--- src/rtl/mem_stage.sv ---
// Memory stage: latches one EXE->MEM instruction, runs a req/ack data-memory access, presents MEM_WB_BUS.
// Optional MEM_UNALIGNED_EXC_EN: misaligned half/word accesses raise AdEL/AdES instead of being masked.
//
// state     | meaning
// ST_EMPTY  | no instruction held
// ST_ACCESS | request outstanding, waiting for i_dmem_ack or timeout
// ST_HOLD   | result presented to writeback
module mem_stage #(
    parameter int TIMEOUT_CYCLES = 255
) (
    input  logic         i_clk,
    input  logic         i_rst,
    input  logic [109:0] i_exe_mem_bus,
    input  logic         i_exe_valid,
    output logic         o_mem_ready,
    output logic [67:0]  o_mem_wb_bus,
    output logic         o_wb_valid,
    input  logic         i_wb_ready,
    output logic         o_dmem_req,
    output logic         o_dmem_we,
    output logic [3:0]   o_dmem_be,
    output logic [31:0]  o_dmem_addr,
    output logic [31:0]  o_dmem_wdata,
    input  logic         i_dmem_ack,
    input  logic [31:0]  i_dmem_rdata,
    output logic         o_bus_err,
    output logic         o_exc,
    output logic [4:0]   o_exc_code,
    output logic [31:0]  o_badvaddr,
    output logic [31:0]  o_epc
);

    localparam int CNT_W = (TIMEOUT_CYCLES < 2) ? 1 : $clog2(TIMEOUT_CYCLES);
    localparam logic [CNT_W-1:0] TC_LAST = CNT_W'((TIMEOUT_CYCLES > 0) ? TIMEOUT_CYCLES - 1 : 0);

    typedef enum logic [1:0] {ST_EMPTY, ST_ACCESS, ST_HOLD} state_t;

    state_t           r_state;
    logic             r_req;
    logic [31:0]      r_addr;
    logic             r_we;
    logic [3:0]       r_be;
    logic [31:0]      r_wdata;
    logic [1:0]       r_size;
    logic             r_sign;
    logic             r_wb_en;
    logic [4:0]       r_wb_reg;
    logic [31:0]      r_wb_data;
    logic [29:0]      r_pc;
    logic             r_bus_err;
    logic             r_exc;
    logic [4:0]       r_exc_code;
    logic [31:0]      r_badvaddr;
    logic [CNT_W-1:0] r_cnt;

    logic [15:0] w_through;
    logic [31:0] w_alu;
    logic [31:0] w_out;
    logic [29:0] w_pc;
    logic        w_mem_rd;
    logic        w_mem_wr;
    logic        w_is_mem;
    logic        w_byte;
    logic        w_half;
    logic        w_word;
    logic        w_misalign;
    logic [31:0] w_addr;
    logic [3:0]  w_be;
    logic [31:0] w_wdata;
    logic        w_accept;
    logic [7:0]  w_ld_b;
    logic [15:0] w_ld_h;
    logic [31:0] w_ld;
    logic        w_unused;

    assign w_through = i_exe_mem_bus[109:94];
    assign w_alu     = i_exe_mem_bus[93:62];
    assign w_out     = i_exe_mem_bus[61:30];
    assign w_pc      = i_exe_mem_bus[29:0];
    assign w_unused  = ^w_through[4:0];

    assign w_mem_rd = w_through[15];
    assign w_mem_wr = w_through[14];
    assign w_is_mem = w_mem_rd | w_mem_wr;
    assign w_byte   = (w_through[13:12] == 2'b00);
    assign w_half   = (w_through[13:12] == 2'b01);
    assign w_word   = w_through[13];

`ifdef MEM_UNALIGNED_EXC_EN
    assign w_misalign = w_is_mem & ((w_half & w_alu[0]) | (w_word & (w_alu[1:0] != 2'b00)));
    assign w_addr     = w_alu;
`else
    assign w_misalign = 1'b0;
    assign w_addr     = {w_alu[31:2], w_word ? 2'b00 : {w_alu[1], w_alu[0] & w_byte}};
`endif

    always_comb begin
        w_be    = 4'b1111;
        w_wdata = w_out;
        if (w_byte) begin
            w_be    = 4'b0001 << w_addr[1:0];
            w_wdata = {4{w_out[7:0]}};
        end else if (w_half) begin
            w_be    = w_addr[1] ? 4'b1100 : 4'b0011;
            w_wdata = {2{w_out[15:0]}};
        end
    end

    // Load lane extraction works on the latched (aligned) address, so it is stable through ACCESS.
    assign w_ld_b = i_dmem_rdata[{r_addr[1:0], 3'b000} +: 8];
    assign w_ld_h = r_addr[1] ? i_dmem_rdata[31:16] : i_dmem_rdata[15:0];

    always_comb begin
        w_ld = i_dmem_rdata;
        case (r_size)
            2'b00:   w_ld = {{24{r_sign & w_ld_b[7]}}, w_ld_b};
            2'b01:   w_ld = {{16{r_sign & w_ld_h[15]}}, w_ld_h};
            default: w_ld = i_dmem_rdata;
        endcase
    end

    assign o_mem_ready = (r_state == ST_EMPTY) | ((r_state == ST_HOLD) & i_wb_ready);
    assign w_accept    = i_exe_valid & o_mem_ready;

    always_ff @(posedge i_clk) begin
        if (i_rst) begin
            r_state    <= ST_EMPTY;
            r_req      <= 1'b0;
            r_addr     <= '0;
            r_we       <= 1'b0;
            r_be       <= '0;
            r_wdata    <= '0;
            r_size     <= '0;
            r_sign     <= 1'b0;
            r_wb_en    <= 1'b0;
            r_wb_reg   <= '0;
            r_wb_data  <= '0;
            r_pc       <= '0;
            r_bus_err  <= 1'b0;
            r_exc      <= 1'b0;
            r_exc_code <= '0;
            r_badvaddr <= '0;
            r_cnt      <= '0;
        end else begin
            case (r_state)
                ST_ACCESS: begin
                    if (i_dmem_ack) begin
                        r_req   <= 1'b0;
                        r_state <= ST_HOLD;
                        if (!r_we) r_wb_data <= w_ld;
                    end else if ((TIMEOUT_CYCLES != 0) && (r_cnt == TC_LAST)) begin
                        r_req     <= 1'b0;
                        r_state   <= ST_HOLD;
                        r_bus_err <= 1'b1;
                        r_wb_en   <= 1'b0;
                        r_wb_data <= '0;
                    end else begin
                        r_cnt <= r_cnt + 1'b1;
                    end
                end
                ST_HOLD: begin
                    if (i_wb_ready) r_state <= ST_EMPTY;
                end
                default: ;
            endcase

            // A new instruction overrides the HOLD->EMPTY drain, giving bubble-free handover.
            if (w_accept) begin
                r_addr     <= w_addr;
                r_we       <= w_mem_wr;
                r_be       <= w_be;
                r_wdata    <= w_wdata;
                r_size     <= w_through[13:12];
                r_sign     <= w_through[11];
                r_wb_en    <= w_through[10] & ~w_mem_wr & ~w_misalign;
                r_wb_reg   <= w_through[9:5];
                r_wb_data  <= w_out;
                r_pc       <= w_pc;
                r_bus_err  <= 1'b0;
                r_exc      <= w_misalign;
                r_exc_code <= w_misalign ? (w_mem_wr ? 5'd5 : 5'd4) : 5'd0;
                r_badvaddr <= w_misalign ? w_alu : 32'd0;
                r_cnt      <= '0;
                if (w_is_mem & ~w_misalign) begin
                    r_state <= ST_ACCESS;
                    r_req   <= 1'b1;
                end else begin
                    r_state <= ST_HOLD;
                    r_req   <= 1'b0;
                end
            end
        end
    end

    assign o_wb_valid   = (r_state == ST_HOLD);
    assign o_mem_wb_bus = {r_wb_en, r_wb_reg, r_wb_data, r_pc};
    assign o_dmem_req   = r_req;
    assign o_dmem_we    = r_we;
    assign o_dmem_be    = r_be;
    assign o_dmem_addr  = {r_addr[31:2], 2'b00};
    assign o_dmem_wdata = r_wdata;
    assign o_bus_err    = r_bus_err;
    assign o_exc        = r_exc;
    assign o_exc_code   = r_exc_code;
    assign o_badvaddr   = r_badvaddr;
    assign o_epc        = {r_pc, 2'b00};

endmodule

--- config.mk ---
export PLATFORM = asap7
export DESIGN_NAME = mem_stage
export DESIGN_NICKNAME = d
export VERILOG_FILES = /design/src/rtl/mem_stage.sv
export SDC_FILE = /design/constraint.sdc
export NUM_CORES = 1
export LEC_CHECK = 0
export ABC_AREA = 1
export CAP_MARGIN = 5
export CORE_MARGIN = 1
export CORE_UTILIZATION = 42
export CORNER = BC
export DETAILED_ROUTE_END_ITERATION = 12
export DONT_BUFFER_PORTS = 1
export GPL_TIMING_DRIVEN = 0
export RECOVER_POWER = 100
export SLEW_MARGIN = 10
export SYNTH_ARGS = -nofsm -noshare
export SYNTH_HDL_FRONTEND = slang
export SYNTH_SLANG_ARGS = --single-unit
--- constraint.sdc ---
# times in ps, capacitances in fF
create_clock -name i_clk -period 180 [get_ports i_clk]
set_input_delay 36 -clock i_clk [delete_from_list [all_inputs] [get_ports i_clk]]
set_output_delay 36 -clock i_clk [all_outputs]
set_load 1 [all_outputs]
==> summary.md, run 1 <==
| Metric | Value |
|---|---|
| Total negative slack | `-725 ps` |
| Final layout net count | `1633` |
| Crit path DAT | `approximately 250 ps` |
| Unrepaired setup endpoints after global routing | `yes` |
| Clk_skew | `4.93 ps` |
| Final HPWL DP | `2770 um` |
| Power Total | `4.39 mW` |
| Syn-to-layout area delta | `32.9%` |
| Syn. warnings | `1` |
| Crit Path Max Fanout | `10` |
| Clk pin slew, worst setup/hold paths | `15 ps` |
| Post-route ant nets | `0` |
| Status | `finished with violations` |
| Die Width | `19.4 um` |
| Largest net degree at the start of global routing | `17` |
| CTS tree | `done` |
| Die height | `19.4 um` |
| Slew Limit Fails | `0` |
| Setup violations, final | `93` |
| GRT Resource Usage Total | `0.119` |
| Clock share of power | `0.323` |
| IO buf count | `0` |
| Initial core utilization | `0.424` |
| Final worst-path cycle share | `1.08` |
| Vias in the first global route | `9610` |
| DRC | `0` |
| P_leak | `109 nW` |
| Die ar. | `376 um2` |
| Max-Cap Viols | `0` |
| Synthesized area per cell | `0.116 um2` |
| Hold WC Path Type | `in2reg` |
| ANT cells | `0` |
| Min setup slack post-route | `-15.2 ps` |
| Clock buffer depth | `2` |
| Max VDD drop | `0.0113 V` |
| Clk sink count | `152` |
| Fillers | `1554` |
| Num ports | `358` |
| Seq cells post-synth | `152` |
| 1st-pass router iterations | `3` |
| DRT iter0 DRCs | `114` |
| Sequential power share | `0.348` |
| Clk Latency, worst-skew pair | `64 ps` |
| Min cycle time layout | `a little under 200 ps` |
| Root Driver | `BUFx4` |
| Achievable frequency | `approximately 5000 MHz` |
| Proportion of layout cells with a drive suffix above 1 | `0.519` |
| Synth Cell Area | `between 100 and 150 um2` |
| TritonCTS Buffers | `17` |
| P_int | `3.08 mW` |
| Slew HR | `0.759` |
| Final wirelength | `3870 um` |
| Core Area | `300 um2` |
| Row count | `64` |
| Sw power | `approximately 1.3 mW` |
| Power Dens Cells | `roughly 26000 nW/um2` |
| Fin. Hold Viols | `0` |
| DP Worst Slack | `-33.4 ps` |
| Setup crit start kind | `flop` |
| DR WL/cell | `between 2 and 2.5 um` |
| First-pass GRT wire length | `5550 um` |
| Sw Ratio | `0.298` |
| Post-synth cell types | `35` |
| Crit path capture type | `flop` |
| Routed via count | `10700` |
| Least-Margin Pin Slew | `between 70 and 80 ps` |
| Failing checks | `setup timing` |
| Final GP Congestion | `slightly below 0.6` |
| WP data required | `approximately 230 ps` |
| WS Path Type | `reg2reg` |
| Core Util, Final | `0.564` |
| Htree depth | `4` |
| Via density | `~6.6` |
| Grt total ovfl | `0` |
| Seq/Total Area, Yosys | `0.349` |
| Combinational group share of total power | `0.330` |
| Post-Syn Instances | `1097` |
cells in the mapped netlist, drive strengths merged:
master | n | area [um2]
NAND2 | 92 | 8.22
NOR2 | 59 | 5.28
AOI221 | 1 | 0.204
OAI21 | 70 | 8.16
OR5 | 1 | 0.117
AO32 | 4 | 0.467
AND3 | 7 | 0.612
DFFHQN | 152 | 44.3
OAI22 | 6 | 0.875
INV | 184 | 8.15
AO22 | 3 | 0.394
AO221 | 8 | 1.17
OA21 | 160 | 16.3
BUF | 167 | 13.2
AND2 | 56 | 6.07
XOR2 | 3 | 0.481
OA211 | 1 | 0.117
AOI21 | 59 | 6.88
AOI22 | 5 | 0.729
AO21 | 53 | 4.65
OR2 | 1 | 0.0875
NAND3 | 3 | 0.481
OR4 | 1 | 0.102
TIELO | 1 | 0.0437
power by group through the flow:
stage	registers [mW]	logic, mW	clock network, mW
global route	1.53	1.51	1.47
global placement	1.57	1.10	0
finish	1.53	1.45	1.42
CTS	1.53	1.32	1.43
detailed placement	1.57	1.11	0
floorplan	1.56	0.984	0
worst paths after layout:
kind | startpoint | endpoint | cells after the start | slack (ps)
min reg2reg | o_dmem_wdata[7] | o_dmem_wdata[7] | 1 | 35
min | i_dmem_rdata[5] | r_wb_data[5] | 5 | 2
max | r_state[1] | r_wb_data[25] | 9 | -15
max reg2reg | r_state[1] | r_wb_data[25] | 9 | -15
cell families (layout without fill, tap and decap cells):
group           after synthesis  count (layout)  share of synthesized area
xor+xnor                      3               3                    0.00379
flops                       152             152                      0.349
buf+inv                     351             711                      0.168
other cells                   1              42                   0.000344
compound gates              370             370                      0.315
simple gates                220             220                      0.165
critical path, stage by stage (launching register included):
cell	delay [ps]
DFFHQNx2	46
INVx3	6
AO21x2	21
NOR2x2	11
NOR2x1	11
AOI21x1	18
BUFx6f	20
BUFx12f	19
OAI21x1	10
AOI21x1	11
layer usage:
layer  routed length, um  global-route usage  vias to the layer above
M3                  1760               0.230                      852
M1                     -                   -                     4110
M4                   504              0.0575                      201
M6                     7             0.00200                        0
M2                  1410               0.255                     5494
M5                   185              0.0396                        2
M7                     0                   0                        -
layout by cell type, fill, tap and decap left out, drive strengths merged:
cell | Yosys | routed
AND2 | 56 | 56
BUF | 167 | 521
INV | 184 | 190
OA21 | 160 | 160
OAI22 | 6 | 6
TIELO | 1 | 42
AO221 | 8 | 8
AOI22 | 5 | 5
OR4 | 1 | 1
OAI21 | 70 | 70
OR2 | 1 | 1
AO22 | 3 | 3
AOI21 | 59 | 59
AO21 | 53 | 53
NAND3 | 3 | 3
AOI221 | 1 | 1
AND3 | 7 | 7
NOR2 | 59 | 59
DFFHQN | 152 | 152
XOR2 | 3 | 3
NAND2 | 92 | 92
AO32 | 4 | 4
OR5 | 1 | 1
OA211 | 1 | 1
metrics by stage:
stage          instance area [um2]  std cells  hold slack [ps]
3_5_place_dp                   133       1266             34.3
3_3_place_gp                   133       1266             34.2
4_1_cts                        162       1585            -8.75
5_1_grt                        169       1626            0.151
2_1_floorplan                  129       1138             33.4
6_report                       169       1626             1.99
repair_timing:
item,4_1_cts,5_1_grt
gates cloned,3,12
setup buffers,20,15
pin swaps,9,27
endpoints found under the setup margin,150,145
endpoints found under the hold margin,135,13
gates resized for setup,34,68
hold buffers,265,14
cell type report:
| type | count | area, um2 | area share |
|---|---|---|---|
| clock buffers | 25 | 5.41 | 0.0320 |
| plain buffers | 167 | 16.0 | 0.0946 |
| tie cells | 42 | 1.84 | 0.0109 |
| repair buffers | 329 | 26.7 | 0.158 |
| flip-flops and latches | 152 | 44.4 | 0.263 |
| well taps | 128 | 3.73 | 0.0221 |
| multi-input cells | 593 | 62.1 | 0.367 |
| clock inverters | 6 | 0.539 | 0.00319 |
| inverters | 184 | 8.25 | 0.0489 |
No activity file was read; power rests on OpenSTA's default activity.
==> run 2: changes to the inputs <==
--- a/config.mk
+++ b/config.mk
@@ -8,11 +8,12 @@
 export ABC_AREA = 1
 export CAP_MARGIN = 5
 export CORE_MARGIN = 1
-export CORE_UTILIZATION = 42
+export CORE_UTILIZATION = 51
 export CORNER = BC
 export DETAILED_ROUTE_END_ITERATION = 12
 export DONT_BUFFER_PORTS = 1
 export GPL_TIMING_DRIVEN = 0
+export PLACE_DENSITY = 0.71
 export RECOVER_POWER = 100
 export SLEW_MARGIN = 10
 export SYNTH_ARGS = -nofsm -noshare
==> summary.md, run 2 (synthesized netlist as in run 1, its figures left out) <==
| Metric | Value |
|---|---|
| Status | `finished with violations` |
| Failing checks | `setup timing` |
| CTS tree | `done` |
| Fillers | `1237` |
| Routed via count | `10600` |
| Htree depth | `4` |
| Vias in the first global route | `9818` |
| TritonCTS Buffers | `17` |
| ANT cells | `0` |
| Setup violations, final | `97` |
| Syn-to-layout area delta | `30.8%` |
| Slew Limit Fails | `0` |
| Crit path DAT | `244 ps` |
| Clock buffer depth | `2` |
| Fin. Hold Viols | `0` |
| Crit-path slowest cell | `DFFHQNx2` |
| Least-Margin Pin Slew | `79.5 ps` |
| Initial core utilization | `0.516` |
| Placed Cells incl. Taps | `1254` |
| Crit path capture type | `flop` |
| WP data required | `233 ps` |
| Final GP Congestion | `about 0.57` |
| Proportion of layout cells with a drive suffix above 1 | `0.515` |
| Clk_skew | `4.94 ps` |
| Largest net degree at the start of global routing | `17` |
| Setup crit start kind | `flop` |
| Clk Latency, worst-skew pair | `64 ps` |
| IO buf count | `0` |
| Max-Cap Viols | `0` |
| Reg-to-Reg Start | `r_state[1]` |
| Core Area | `246 um2` |
| DRT iter0 DRCs | `113` |
| P_leak | `around 110 nW` |
| Final layout net count | `1623` |
| Row count | `58` |
| Post-route ant nets | `0` |
| Final wirelength | `3660 um` |
| Grt total ovfl | `0` |
| Power Total | `~4.3 mW` |
| Hold Path Origin | `i_dmem_rdata[10]` |
| Die height | `17.8 um` |
| CP Cell Sequence | `INVx3, AO21x2, NOR2x2, BUFx6f, BUFx12f, BUFx12f, OA21x2, OA21x2` |
| Min setup slack post-route | `-10.8 ps` |
| DRC | `0` |
| 1st-pass router iterations | `3` |
| Hold WC Path Type | `in2reg` |
| CP max stage delay | `46 ps` |
| Max VDD drop | `roughly 0.012 V` |
| Power Dens Cells | `25900 nW/um2` |
| WS Path Type | `reg2reg` |
| Crit Path Max Fanout | `10` |
| Slew HR | `0.752` |
| Final worst-path cycle share | `1.06` |
| Via density | `6.63` |
| Clk pin slew, worst setup/hold paths | `16 ps` |
| Unrepaired setup endpoints after global routing | `yes` |
| Achievable frequency | `5240 MHz` |
| Final HPWL DP | `approximately 2600 um` |
| CP startpoint | `r_state[1]` |
| DR WL/cell | `2.28 um` |
| Root Driver | `BUFx4` |
| First-pass GRT wire length | `5380 um` |
| Most common cell after layout, fill and taps aside | `BUFx2` |
| Most frequent cells in the layout | `420 x BUFx2, 172 x INVx1, 160 x OA21x2` |
| Clk sink count | `152` |
| GRT Resource Usage Total | `0.135` |
| Non-filler cells, final | `1605` |
| Min cycle time layout | `191 ps` |
| Num ports | `358` |
| Die ar. | `316 um2` |
| Die Width | `17.8 um` |
## run 2: cell count changes in the layout (fill, tap and decap cells not counted), sizes merged
cell / change
CKINVDC: +5
INV: +1
BUF: -15
## run 2: area by class of cell
| cell class | instances | area (um2) | area share |
|---|---|---|---|
| buffer | 167 | 15.3 | 0.0922 |
| clock buffer | 20 | 4.68 | 0.0282 |
| clock inverter | 12 | 2.39 | 0.0144 |
| inverter | 184 | 8.25 | 0.0496 |
| multi-input combinational | 593 | 62.0 | 0.373 |
| sequential | 152 | 44.4 | 0.267 |
| tap | 116 | 3.38 | 0.0203 |
| tie | 42 | 1.84 | 0.0111 |
| timing repair buffer | 319 | 24.0 | 0.145 |
## run 2: worst max-delay path, delay by kind of cell, from the launching register on
family / cells / cell delay (ps)
buf+inv: 4 / 58
simple gates: 1 / 12
compound gates: 3 / 54
flops: 1 / 46
## run 2: what timing repair did
| action | in CTS | in global routing |
|---|---|---|
| resized for setup | 45 | 18 |
| setup buffers | 21 | 5 |
| hold buffers | 263 | 25 |
| endpoints found under the hold margin | 136 | 24 |
| gates cloned | 2 | 3 |
| endpoints found under the setup margin | 150 | 144 |
| pin swaps | 29 | 14 |
## run 2: worst paths after layout
path,slack [ps],to,cells after the start
max,-11,r_pc[28],8
min,2,r_wb_data[10],4
max reg2reg,-11,r_pc[28],8
min reg2reg,35,o_dmem_wdata[7],1
## run 2: through the flow
stage                     setup slack (ps)  area [um2]  hold slack [ps]  setup TNS [ps]   util
after floorplan                      -13.2         129             33.4            -970      -
after global placement               -31.8         133             34.3           -2699  0.539
after detailed placement             -33.0         133             34.5           -2843  0.539
after CTS                            -6.68         163            -11.4            -302  0.664
after global routing                 -16.5         166           0.0315           -1234  0.675
final                                -10.8         166             2.22            -630  0.675
## run 2: per-layer routing
layer | part of all wire | wire (um) | GRT usage | vias up
M3 | 0.46 | 1690 | 0.264 | 893
M5 | 0.056 | 205 | 0.0483 | 2
M6 | 0 | 0 | 0 | 0
M4 | 0.15 | 535 | 0.0616 | 220
M7 | 0 | 0 | 0 | -
M1 | - | - | - | 4092
M2 | 0.34 | 1230 | 0.291 | 5429
## run 2: where the power goes
part / internal, mW / leakage, nW / switching (mW)
combinational: 0.665 / 74.9 / 0.693
clock: 0.806 / 5.72 / 0.622
sequential: 1.48 / 24.7 / 0.0496
